--- src/rtl/alarm_pkg.sv ---
// Shared state encoding for the multi-zone alarm controller.
package alarm_pkg;

    localparam int STATE_W = 2;

    typedef enum logic [STATE_W-1:0] {
        OFF       = 2'b00,
        ARMED     = 2'b01,
        TRIGGERED = 2'b10,
        ALARM_ON  = 2'b11
    } alarm_state_t;

endpackage

--- src/rtl/alarm_down_counter.sv ---
// Loadable down-counter that stops at zero and holds while en is low.
module alarm_down_counter #(
    parameter int W = 8
) (
    input  logic         clk,
    input  logic         rst,
    input  logic         en,
    input  logic         load,
    input  logic [W-1:0] value,
    output logic [W-1:0] count,
    output logic         zero
);

    always_ff @(posedge clk or posedge rst) begin
        if (rst) begin
            count <= '0;
        end else if (en) begin
            if (load) begin
                count <= value;
            end else if (count != '0) begin
                count <= count - 1'b1;
            end
        end
    end

    assign zero = (count == '0);

endmodule

--- src/rtl/multi_zone_alarm_ctrl.sv ---
// Multi-zone alarm FSM with entry delay, siren timeout and tripped-zone latch.
// Define ALARM_BYPASS_EN to add the per-zone bypass mask input.
module multi_zone_alarm_ctrl
    import alarm_pkg::*;
#(
    parameter  int NUM_ZONES    = 4,
    parameter  int ENTRY_DELAY  = 16,
    parameter  int ALARM_CYCLES = 64,
    localparam int MAX_CNT      = (ENTRY_DELAY > ALARM_CYCLES) ? ENTRY_DELAY : ALARM_CYCLES,
    localparam int CNT_W        = $clog2(MAX_CNT + 1)
) (
    input  logic                 clk,
    input  logic                 rst,
    input  logic                 ena,
    input  logic                 arm,
    input  logic                 disarm,
    input  logic [NUM_ZONES-1:0] sensor,
`ifdef ALARM_BYPASS_EN
    input  logic [NUM_ZONES-1:0] bypass,
`endif
    output logic [STATE_W-1:0]   state,
    output logic                 alarm,
    output logic                 arm_fault,
    output logic [NUM_ZONES-1:0] zone_latched,
    output logic [CNT_W-1:0]     countdown
);

    alarm_state_t         state_q;
    alarm_state_t         next_state;
    logic [NUM_ZONES-1:0] active;
    logic                 any_active;
    logic                 cnt_load;
    logic [CNT_W-1:0]     cnt_value;
    logic [CNT_W-1:0]     cnt;
    logic                 cnt_zero;
    logic                 latch_clr;
    logic [NUM_ZONES-1:0] latch_set;
    logic                 fault_set;
    logic                 fault_q;

`ifdef ALARM_BYPASS_EN
    assign active = sensor & ~bypass;
`else
    assign active = sensor;
`endif
    assign any_active = |active;

    alarm_down_counter #(.W(CNT_W)) u_counter (
        .clk   (clk),
        .rst   (rst),
        .en    (ena),
        .load  (cnt_load),
        .value (cnt_value),
        .count (cnt),
        .zero  (cnt_zero)
    );

    always_comb begin
        next_state = state_q;
        cnt_load   = 1'b0;
        cnt_value  = '0;
        latch_clr  = 1'b0;
        latch_set  = '0;
        fault_set  = 1'b0;
        if (disarm) begin
            next_state = OFF;
            cnt_load   = 1'b1;
            latch_clr  = 1'b1;
        end else begin
            case (state_q)
                OFF: begin
                    if (arm) begin
                        if (any_active) begin
                            fault_set = 1'b1;
                        end else begin
                            next_state = ARMED;
                            latch_clr  = 1'b1;
                        end
                    end
                end
                ARMED: begin
                    latch_set = active;
                    if (any_active) begin
                        next_state = TRIGGERED;
                        cnt_load   = 1'b1;
                        cnt_value  = CNT_W'(ENTRY_DELAY - 1);
                    end
                end
                TRIGGERED: begin
                    latch_set = active;
                    if (cnt_zero) begin
                        next_state = ALARM_ON;
                        cnt_load   = 1'b1;
                        cnt_value  = CNT_W'(ALARM_CYCLES - 1);
                    end
                end
                ALARM_ON: begin
                    // Fresh sensor activity only latches; the siren timeout keeps running.
                    latch_set = active;
                    if (cnt_zero) begin
                        next_state = ARMED;
                        cnt_load   = 1'b1;
                    end
                end
                default: next_state = OFF;
            endcase
        end
    end

    always_ff @(posedge clk or posedge rst) begin
        if (rst) begin
            state_q      <= OFF;
            zone_latched <= '0;
            fault_q      <= 1'b0;
        end else begin
            fault_q <= ena & fault_set;
            if (ena) begin
                state_q <= next_state;
                if (latch_clr) begin
                    zone_latched <= '0;
                end else begin
                    zone_latched <= zone_latched | latch_set;
                end
            end
        end
    end

    assign state     = state_q;
    assign alarm     = (state_q == ALARM_ON);
    assign arm_fault = fault_q;
    assign countdown = (state_q == TRIGGERED || state_q == ALARM_ON) ? cnt : '0;

endmodule

--- config.mk ---
export PLATFORM = asap7
export DESIGN_NAME = multi_zone_alarm_ctrl
export DESIGN_NICKNAME = d
export VERILOG_FILES = /design/src/rtl/alarm_pkg.sv /design/src/rtl/alarm_down_counter.sv /design/src/rtl/multi_zone_alarm_ctrl.sv
export SDC_FILE = /design/constraint.sdc
export NUM_CORES = 1
export LEC_CHECK = 0
export ABC_AREA = 1
export BUFFER_PORTS_ARGS = -buffer_cell BUFx2_ASAP7_75t_R
export CAP_MARGIN = 0
export CORE_MARGIN = 1
export CORE_UTILIZATION = 30
export CORNER = BC
export CTS_BUF_LIST = BUFx8_ASAP7_75t_R
export CTS_CLUSTER_DIAMETER = 10
export DETAILED_ROUTE_END_ITERATION = 7
export PLACE_DENSITY_LB_ADDON = 0.12
export SYNTH_ARGS = -nofsm -noshare
export SYNTH_HDL_FRONTEND = slang
export SYNTH_SLANG_ARGS = --single-unit
--- constraint.sdc ---
# times in ps, capacitances in fF
create_clock -name clk -period 231 [get_ports clk]
set_clock_uncertainty 20 [all_clocks]
set_input_delay 11.55 -clock clk [delete_from_list [all_inputs] [get_ports clk]]
set_output_delay 11.55 -clock clk [all_outputs]
set_load 3 [all_outputs]
==> flow_metrics.env, run 1 <==
export IMPL_grt_total_usage=0.0494
export IMPL_cts_buffers=3
export IMPL_clk_pin_slew_worst_paths_ps=10
export IMPL_die_w_um=9.58
export IMPL_initialDrtViolationCount=6
export IMPL_required_ps=231
export IMPL_total_power_w=0.000646
export IMPL_tightest_slew_ps=91.4
export IMPL_endpoint_kind="flip-flop"
export IMPL_ys_types=24
export IMPL_maxSlewViolCount=0
export IMPL_syn_to_final_growth_pct=32.3
export IMPL_cts_sinks=14
export IMPL_ioPinCount=24
export IMPL_drt_wirelength_per_cell_um=1.35
export IMPL_fp_coreArea_sq_um=54.7
export IMPL_viasPerCell=5.13
export IMPL_cp_arrival_ps=211
export IMPL_dp_hpwl_um=264
export IMPL_rows=27
export IMPL_p_int_w=0.000356
export IMPL_syn_inst=139
export IMPL_postRouteAntennaNets=0
export IMPL_max_stage_delay_ps=61
export IMPL_htree_levels=1
export IMPL_cts_hold_buffers_added=18
export IMPL_combPwrFrac=0.581
export IMPL_ys_flop_type="DFFASRHQNx1"
export IMPL_cp_slowest_cell="DFFASRHQNx1"
export IMPL_period_share=0.915
export IMPL_hold_violations=0
export IMPL_yosys_warnings=1
export IMPL_grt_start_max_net_pins=15
export IMPL_grt_ovfl_total=0
export IMPL_power_leakage_nw=11.5
export IMPL_cts_root_buf="BUFx8"
export IMPL_p_seq_frac=0.246
export IMPL_cp_num_buf_inv=0
export IMPL_die_area_sq_um=91.7
export IMPL_synth_seq_cells=14
export IMPL_max_cap_violations=0
export IMPL_setup_viol=0
export IMPL_max_slew_margin=0.714
export IMPL_clk_latency_ps=33
export IMPL_vdd_drop_max_mv=4.82
export IMPL_yosys_area_share_simple=0.334
export IMPL_cts_setup_buffers=0
export IMPL_min_period_ps=211
export IMPL_path_class="flip-flop to flip-flop"
export IMPL_grt_pass1_vias=1293
export IMPL_hold_path_class="input pin to async pin"
export IMPL_drt_wl_total_um=335
export IMPL_synth_compound_area_share=0.192
export IMPL_vias=1278
export IMPL_status="finished, final reports clean"
export IMPL_switching_share=0.448
export IMPL_synthArstFlopShare=1.00
export IMPL_die_h_um=9.58
export IMPL_max_freq_ghz=4.73
export IMPL_cts_tree="built"
export IMPL_post_cts_resized=0
export IMPL_worstPathMaxFanout=6
export IMPL_antenna_cells=0
export IMPL_route_detailed_drc=0
export IMPL_yosysSeqAreaShare=0.308
export IMPL_fin_nets=205
export IMPL_startpoint_type="flip-flop"
export IMPL_clk_path_buf_depth=2
export IMPL_synth_comb_area_leader="simple AND/OR/NAND/NOR gates"
export IMPL_gp_congestion=0.502
export IMPL_drt_pass1_iter_count=2
export IMPL_clkPwrFrac=0.173
export IMPL_path_cells="NAND2x2 -> NOR2x2 -> NAND3x1 -> NAND2x2 -> NOR2x1 -> NOR2x1 -> AOI21x1"
export IMPL_synthXorXnorAreaFrac=0.0466
export IMPL_fin_setup_tns_ps=0
export IMPL_rsz0062_at_grt="no"
export IMPL_p_switching_w=0.000290
export IMPL_initial_core_util=0.315
export IMPL_synth_area_sq_um=17.2
export IMPL_nFillCells=306
export IMPL_synth_fa_ha_area_frac=0
export IMPL_drive_gt1_frac=0.374
export IMPL_cpLargestDelayFamily="simple AND/OR/NAND/NOR gates"
export IMPL_port_buffers=23
export IMPL_power_density_nw_per_um2=28300
export IMPL_syn_area_per_cell_sq_um=0.124
export IMPL_grt_pass1_wl_um=563
[flip-flops by register name (all words and copies together), names as in the netlist]
name and cells:
zone_latched 4, u_counter.count 7, arm_fault 1, state 2
[final cells by class]
cell class | instances | area [sq um] | share of cell area
Tie cell | 14 | 0.612 | 0.0269
Multi-Input combinational cell | 91 | 9.86 | 0.433
Inverter | 27 | 1.34 | 0.0589
Timing Repair Buffer | 45 | 3.40 | 0.149
Tap cell | 54 | 1.57 | 0.0691
Clock buffer | 4 | 0.700 | 0.0307
Sequential cell | 14 | 5.31 | 0.233
[power by group through the flow]
stage | logic, W | registers [W] | clock network [W]
finish | 0.000375 | 0.000159 | 0.000112
global route | 0.000391 | 0.000162 | 0.000116
CTS | 0.000378 | 0.000159 | 0.000113
detailed placement | 0.000370 | 0.000161 | 0
global placement | 0.000369 | 0.000161 | 0
floorplan | 0.000335 | 0.000148 | 0
[kinds of logic (layout without fill, tap and decap cells)]
logic type | count (synthesis) | count (layout)
AND/OR/NAND/NOR | 56 | 56
buffers and inverters | 33 | 76
AO/OA/AOI/OAI | 30 | 30
flip-flops | 14 | 14
XOR/XNOR | 5 | 5
other | 1 | 14
[synthesized netlist by cell type (2+ instances only)]
cell type | count | area, sq um
NAND3x1 | 4 | 0.642
XOR2x2 | 5 | 0.802
AND2x2 | 3 | 0.262
AO21x1 | 4 | 0.350
NOR2x1 | 28 | 2.45
AND3x1 | 2 | 0.175
OA21x2 | 5 | 0.510
BUFx2 | 2 | 0.146
DFFASRHQNx1 | 14 | 5.31
OAI21x1 | 3 | 0.350
NOR2x2 | 3 | 0.437
AOI21x1 | 18 | 2.10
NAND2x2 | 3 | 0.437
BUFx3 | 3 | 0.262
NAND2x1 | 10 | 0.875
INVx1 | 24 | 1.05
[worst register-to-register path: stages (launching register included)]
cell and delay, ps:
DFFASRHQNx1 61, NAND2x2 24, NOR2x2 20, NAND3x1 23, NAND2x2 18, NOR2x1 13, NOR2x1 10, AOI21x1 10
[through the flow]
| stage | utilization | instance area [sq um] | hold slack (ps) | setup slack, ps | std cells |
|---|---|---|---|---|---|
| 6_report | 0.416 | 22.8 | 2.02 | 19.7 | 249 |
| 5_1_grt | 0.416 | 22.8 | 5.63 | 11.9 | 249 |
| 4_1_cts | 0.416 | 22.8 | 3.91 | 20.5 | 249 |
| 3_5_place_dp | 0.380 | 20.8 | 7.32 | 22.9 | 227 |
| 3_3_place_gp | 0.380 | 20.8 | 7.06 | 21.9 | 227 |
| 2_1_floorplan | - | 17.8 | -8.58 | 37.0 | 152 |
[placed cells by master (no fill, tap or decap), drive strengths merged]
cell type and n:
NAND3 5, XOR2 5, OR2 1, NAND2 13, OR3 1, TIEHI 14
OAI21 3, NOR2 31, BUF 49, AOI21 18, OA21 5, DFFASRHQN 14
AND3 2, INV 27, AO21 4, AND2 3
[worst paths after layout]
path / end / cells after the start / slack, ps / from
setup / recovery: u_counter.count[3] / 7 / 20 / u_counter.count[0]
hold / removal: zone_latched[2] / 4 / 2 / rst
setup reg to reg: u_counter.count[3] / 7 / 20 / u_counter.count[0]
hold reg to reg: u_counter.count[6] / 1 / 27 / u_counter.count[6]
max in group asynchronous: state[0] / 4 / 173 / rst
min in group clk: u_counter.count[2] / 5 / 5 / disarm
[metal layers]
layer / track usage / part of all wire / vias to the layer above / wire (um)
M7: 0 / 0 / - / 0
M3: 0.102 / 0.49 / 44 / 164
M5: 0.0138 / 0.021 / 0 / 7
M6: 0 / 0 / 0 / 0
M4: 0.0205 / 0.084 / 11 / 28
M2: 0.104 / 0.40 / 706 / 134
M1: - / - / 517 / -
Power figures use the tool's default switching activity.
==> run 2, diff against run 1 <==
--- a/config.mk
+++ b/config.mk
@@ -9,11 +9,12 @@
 export BUFFER_PORTS_ARGS = -buffer_cell BUFx2_ASAP7_75t_R
 export CAP_MARGIN = 0
 export CORE_MARGIN = 1
-export CORE_UTILIZATION = 30
+export CORE_UTILIZATION = 40
 export CORNER = BC
 export CTS_BUF_LIST = BUFx8_ASAP7_75t_R
 export CTS_CLUSTER_DIAMETER = 10
 export DETAILED_ROUTE_END_ITERATION = 7
+export GPL_TIMING_DRIVEN = 0
 export PLACE_DENSITY_LB_ADDON = 0.12
 export SYNTH_ARGS = -nofsm -noshare
 export SYNTH_HDL_FRONTEND = slang
==> constraint.sdc (replaced) <==
# times in ps, capacitances in fF
create_clock -name clk -period 260 [get_ports clk]
set_clock_uncertainty 20 [all_clocks]
set_input_delay 13 -clock clk [delete_from_list [all_inputs] [get_ports clk]]
set_output_delay 13 -clock clk [all_outputs]
set_load 3 [all_outputs]
==> run 2 against run 1 <==
Net effect:
- setup slack better by 34 ps
- worst hold slack worse by 1.6 ps
- maximum frequency up 2.4%
- largest power group unchanged
- critical path type unchanged
- sequential share of layout area up 0.32 points
- cell area down 1.3%
- clock-buffer cell count down 1
- sequential cell count unchanged
- global-route usage up 0.99 points
- highest routed layer unchanged
- utilization up 11 points
- first-iteration DRC count up 67%
==> flow_metrics.env, run 2 (same netlist as run 1, synthesis figures left out) <==
export IMPL_worstPathMaxFanout=6
export IMPL_postRouteAntennaNets=0
export IMPL_die_area_sq_um=73.3
export IMPL_syn_to_final_growth_pct=30.6
export IMPL_rows=24
export IMPL_min_from="ena"
export IMPL_maxSlewViolCount=0
export IMPL_drt_wirelength_per_cell_um=1.30
export IMPL_cts_root_buf="BUFx8"
export IMPL_die_h_um=8.56
export IMPL_gp_congestion=0.481
export IMPL_fin_cells=241
export IMPL_grt_pass1_wl_um=575
export IMPL_cp_arrival_ps=205
export IMPL_regMostFlops="u_counter.count"
export IMPL_timing_rr_start="u_counter.count[1]"
export IMPL_largest_register_ffs=7
export IMPL_vdd_drop_max_mv=4.00
export IMPL_layout_commonest_cell="BUFx2"
export IMPL_final_util=0.531
export IMPL_drt_wl_total_um=314
export IMPL_cts_buffers=3
export IMPL_max_freq_ghz=4.85
export IMPL_initial_core_util=0.407
export IMPL_clk_path_buf_depth=2
export IMPL_hold_path_class="input pin to flip-flop"
export IMPL_viasPerCell=5.22
export IMPL_post_cts_resized=0
export IMPL_grt_start_max_net_pins=15
export IMPL_hold_violations=0
export IMPL_rrSetupSlack_ps=54
export IMPL_port_buffers=22
export IMPL_max_cap_violations=0
export IMPL_tightest_slew_ps=91.6
export IMPL_fin_nets=204
export IMPL_status="finished, final reports clean"
export IMPL_drive_gt1_frac=0.368
export IMPL_fin_setup_tns_ps=0
export IMPL_clk_latency_ps=33
export IMPL_reg2reg_to="u_counter.count[3]"
export IMPL_mostFrequentLayoutCells="BUFx2, NOR2x1, INVx1"
export IMPL_vias=1259
export IMPL_min_to="u_counter.count[1]"
export IMPL_grt_ovfl_total=0
export IMPL_power_density_nw_per_um2=24900
export IMPL_rsz0062_at_grt="no"
export IMPL_fp_coreArea_sq_um=42.3
export IMPL_period_share=0.793
export IMPL_setup_viol=0
export IMPL_r2r_worst_path_cells=7
export IMPL_min_period_ps=206
export IMPL_die_w_um=8.56
export IMPL_grt_total_usage=0.0592
export IMPL_required_ps=259
export IMPL_multi_input_area_sq_um=9.86
export IMPL_power_leakage_nw=11.5
export IMPL_cts_tree="built"
export IMPL_htree_levels=1
export IMPL_place_inst=222
export IMPL_route_detailed_drc=0
export IMPL_grt_pass1_vias=1330
export IMPL_nFillCells=246
export IMPL_dp_hpwl_um=240
export IMPL_drt_pass1_iter_count=2
export IMPL_whs_path_depth=4
export IMPL_endpoint_kind="flip-flop"
export IMPL_regArea_sq_um=5.31
export IMPL_startpoint_type="flip-flop"
export IMPL_ioPinCount=24
export IMPL_initialDrtViolationCount=10
export IMPL_path_class="flip-flop to flip-flop"
export IMPL_antenna_cells=0
export IMPL_max_slew_margin=0.714
export IMPL_clk_pin_slew_worst_paths_ps=10
export IMPL_cts_sinks=14
run 2: layer usage:
metal / part of all wire / vias to the layer above / global-route usage / wire (um)
M1: - / 514 / - / -
M2: 0.39 / 688 / 0.121 / 121
M3: 0.53 / 42 / 0.126 / 165
M4: 0.048 / 15 / 0.0165 / 15
M5: 0.038 / 0 / 0.0224 / 12
M6: 0 / 0 / 0 / 0
M7: 0 / - / 0 / 0
run 2: cell type report:
cell class                      instances  area share
Inverter                               27      0.0597
Buffer                                  6      0.0298
Timing Repair Buffer                   38       0.123
Sequential cell                        14       0.236
Tie cell                               14      0.0272
Tap cell                               48      0.0623
Clock buffer                            3      0.0233
Multi-Input combinational cell         91       0.438
run 2: worst max-delay path, stage by stage, from the launching register on:
cell         delay (ps)
DFFASRHQNx1          58
NAND2x2              22
NOR2x2               19
NAND3x1              21
NAND2x2              17
NOR2x1               12
NOR2x1               10
AOI21x1              10
run 2: power breakdown:
part / leakage (nW) / internal, W / total (W) / switching [W]
sequential: 1.57 / 0.000106 / 0.000132 / 0.0000256
combinational: 9.44 / 0.000148 / 0.000348 / 0.000200
clock: 0.457 / 0.0000523 / 0.0000806 / 0.0000284
total: 11.5 / 0.000307 / 0.000561 / 0.000254
run 2: what timing repair did:
action,CTS,global route
setup buffers,0,0
hold buffers,16,0
endpoints found under the hold margin,27,0
run 2: through the flow:
stage	area (sq um)	worst slack [ps]	total power [W]	hold WS [ps]
5_1_grt	22.5	47.4	0.000585	3.08
4_1_cts	22.5	53.6	0.000566	0.514
6_report	22.5	53.7	0.000561	0.423
3_5_place_dp	20.8	55.2	0.000479	9.29
2_1_floorplan	17.8	66.0	0.000428	-7.13
3_3_place_gp	20.8	56.2	0.000477	8.86
run 2: worst max-delay path by stage:
stage,start,endpoint,slack (ps)
final,u_counter.count[1],u_counter.count[3],54
after global placement,u_counter.count[1],u_counter.count[2],56
after floorplan,u_counter.count[1],u_counter.count[0],66
after CTS,u_counter.count[1],u_counter.count[0],54
after global routing,u_counter.count[1],u_counter.count[3],47
after detailed placement,u_counter.count[1],u_counter.count[0],55
==> run 3, diff against run 2 <==
--- a/config.mk
+++ b/config.mk
@@ -5,7 +5,7 @@
 export SDC_FILE = /design/constraint.sdc
 export NUM_CORES = 1
 export LEC_CHECK = 0
-export ABC_AREA = 1
+export ABC_AREA = 0
 export BUFFER_PORTS_ARGS = -buffer_cell BUFx2_ASAP7_75t_R
 export CAP_MARGIN = 0
 export CORE_MARGIN = 1
==> constraint.sdc (replaced) <==
# times in ps, capacitances in fF
create_clock -name clk -period 170 [get_ports clk]
set_clock_uncertainty 20 [all_clocks]
set_input_delay 8.5 -clock clk [delete_from_list [all_inputs] [get_ports clk]]
set_output_delay 8.5 -clock clk [all_outputs]
set_load 3 [all_outputs]
==> run 3 against run 2 <==
Net effect:
- the run now ends with negative setup slack unresolved
- clock power rose by 86%
- routed wire length is 1.3% lower
- setup slack got worse by 75 ps
- worst hold slack gained 3.3 ps
- cell count decreased by 7.5%
- combinational power is 84% higher
- utilization is 11 points higher
- die area fell by 15%
- sequential power increased by 55%
- power increased by 77%
- sequential cell count is the same
- synthesized area decreased by 19%
- critical endpoint is now u_counter.count[0]
==> flow_metrics.env, run 3 <==
export IMPL_synthArstFlopShare=1.00
export IMPL_required_ps=170
export IMPL_setup_viol=7
export IMPL_dp_hpwl_um=212
export IMPL_wl_m2_um=112
export IMPL_min_period_ps=192
export IMPL_cts_buffers=3
export IMPL_yosysTopAreaCellShare=0.380
export IMPL_max_freq_ghz=5.22
export IMPL_grt_util_m3=0.142
export IMPL_vdd_drop_max_mv=19.6
export IMPL_yosysSeqAreaShare=0.380
export IMPL_hold_violations=0
export IMPL_dp_slack_ps=-37.7
export IMPL_ioPinCount=24
export IMPL_rows=21
export IMPL_startpoint_type="flip-flop"
export IMPL_power_leakage_nw=12.3
export IMPL_grt_ovfl_total=0
export IMPL_synth_most_common_cell="DFFASRHQNx1"
export IMPL_cts_root_buf="BUFx8"
export IMPL_route_detailed_drc=0
export IMPL_initial_core_util=0.419
export IMPL_place_area_sq_um=17.5
export IMPL_max_slew_margin=0.876
export IMPL_grt_pass1_vias=1220
export IMPL_drt_wl_total_um=310
export IMPL_layout_commonest_cell="BUFx2"
export IMPL_m4_usage=0.0207
export IMPL_yosys_warnings=1
export IMPL_syn_to_final_growth_pct=53.6
export IMPL_hold_path_class="input pin to async pin"
export IMPL_gr_usage_m2=0.135
export IMPL_port_buffers=23
export IMPL_power_density_nw_per_um2=46300
export IMPL_clk_pin_slew_worst_paths_ps=10
export IMPL_initialDrtViolationCount=10
export IMPL_cts_sinks=14
export IMPL_clk_latency_ps=33
export IMPL_regMostFlops="u_counter.count"
export IMPL_largest_register_ffs=7
export IMPL_path_class="flip-flop to flip-flop"
export IMPL_synthTopCellsByCount="DFFASRHQNx1, AND2x2, AO21x1, INVx1, NOR2x1"
export IMPL_fin_cells=223
export IMPL_hold_slack_ps=3.69
export IMPL_fp_coreArea_sq_um=33.4
export IMPL_drive_gt1_frac=0.552
export IMPL_die_h_um=7.91
export IMPL_tightest_slew_ps=39.8
export IMPL_wl_m4_um=27
export IMPL_busiest_layer="M3"
export IMPL_grt_pass1_wl_um=518
export IMPL_maxSlewViolCount=0
export IMPL_die_w_um=7.91
export IMPL_ys_types=27
export IMPL_design_area_sq_um=21.5
export IMPL_synth_area_sq_um=14.0
export IMPL_grt_start_max_net_pins=13
export IMPL_nFillCells=182
export IMPL_vias=1225
export IMPL_htree_levels=1
export IMPL_cp_arrival_ps=192
export IMPL_setup_slack_ps=-21.7
export IMPL_yosysTopAreaCell="DFFASRHQNx1"
export IMPL_wl_m3_um=155
export IMPL_clk_path_buf_depth=2
export IMPL_cts_tree="built"
export IMPL_synth_seq_cells=14
export IMPL_antenna_cells=0
export IMPL_ys_flop_type="DFFASRHQNx1"
export IMPL_mostFrequentLayoutCells="BUFx2, DFFASRHQNx1, TIEHIx1"
export IMPL_period_share=1.13
export IMPL_die_area_sq_um=62.6
export IMPL_synth_top_cells_by_area="DFFASRHQNx1, AND2x2, AO21x1"
export IMPL_viasPerCell=5.49
export IMPL_fin_nets=191
export IMPL_status="complete, but fails checks"
export IMPL_syn_inst=104
export IMPL_violations="negative setup slack"
export IMPL_gp_congestion=0.485
export IMPL_max_cap_violations=0
export IMPL_rsz0062_at_grt="yes"
export IMPL_drt_wirelength_per_cell_um=1.39
export IMPL_place_inst=182
export IMPL_grt_total_usage=0.0666
export IMPL_postRouteAntennaNets=0
export IMPL_drt_pass1_iter_count=2
export IMPL_syn_area_per_cell_sq_um=0.134
export IMPL_endpoint_kind="flip-flop"
export IMPL_worstPathMaxFanout=6
## run 3: worst paths after layout
check,start,to,slack (ps),cells past startpoint
min in group clk,disarm,state[1],5,5
worst max-delay path,u_counter.count[1],u_counter.count[0],-22,6
worst min-delay path,rst,u_counter.count[0],4,6
worst max register to register,u_counter.count[1],u_counter.count[0],-22,6
max in group asynchronous,rst,u_counter.count[1],85,7
worst min register to register,u_counter.count[2],u_counter.count[2],23,1
## run 3: report_power, final
group	switching, W	internal, W
clock	0.0000444	0.000106
combinational	0.000305	0.000334
sequential	0.0000282	0.000176
total	0.000378	0.000616
## run 3: cell type report
cell class / count / area, sq um / share of cell area
buffer: 5 / 0.773 / 0.0360
clock buffer: 4 / 0.700 / 0.0326
inverter: 12 / 0.583 / 0.0272
multi-input combinational: 72 / 7.60 / 0.354
sequential: 14 / 5.31 / 0.247
tap: 42 / 1.22 / 0.0570
tie: 14 / 0.612 / 0.0285
timing repair buffer: 60 / 4.68 / 0.218
## run 3: cells by family after synthesis
group / share of synthesized area
and+or+nand+nor: 0.274
AOI/OAI and AO/OA: 0.262
buffers and inverters: 0.0813
DFF: 0.380
other: 0.00313
## run 3: what timing repair did
| item | in CTS | in global routing |
|---|---|---|
| endpoints found under the hold margin | 27 | 0 |
| cloned | 0 | 0 |
| pin swaps | 8 | 2 |
| setup endpoints to repair | 16 | 12 |
| gates resized for setup | 5 | 2 |
| hold buffers | 24 | 0 |
| setup buffers | 10 | 3 |
## run 3: metal layers
layer	share of wire	vias up
M2	0.36	656
M3	0.50	62
M5	0.048	0
M7	0	-
M6	0	0
M4	0.087	16
M1	-	491
## run 3: per-stage QoR
| stage | TNS, ps | utilization | total power [W] |
|---|---|---|---|
| finish | -126 | 0.644 | 0.000994 |
| detailed placement | -206 | 0.523 | 0.000724 |
| CTS | -119 | 0.632 | 0.000969 |
| global placement | -198 | 0.523 | 0.000719 |
| global route | -156 | 0.644 | 0.00103 |
| floorplan | -146 | - | 0.000645 |
## run 3: worst max-delay path, stage by stage, from the launching register on
cell	delay (ps)
DFFASRHQNx1	50
AND3x1	22
BUFx6f	15
AND5x2	24
AO21x2	17
AO21x1	13
OA21x2	15
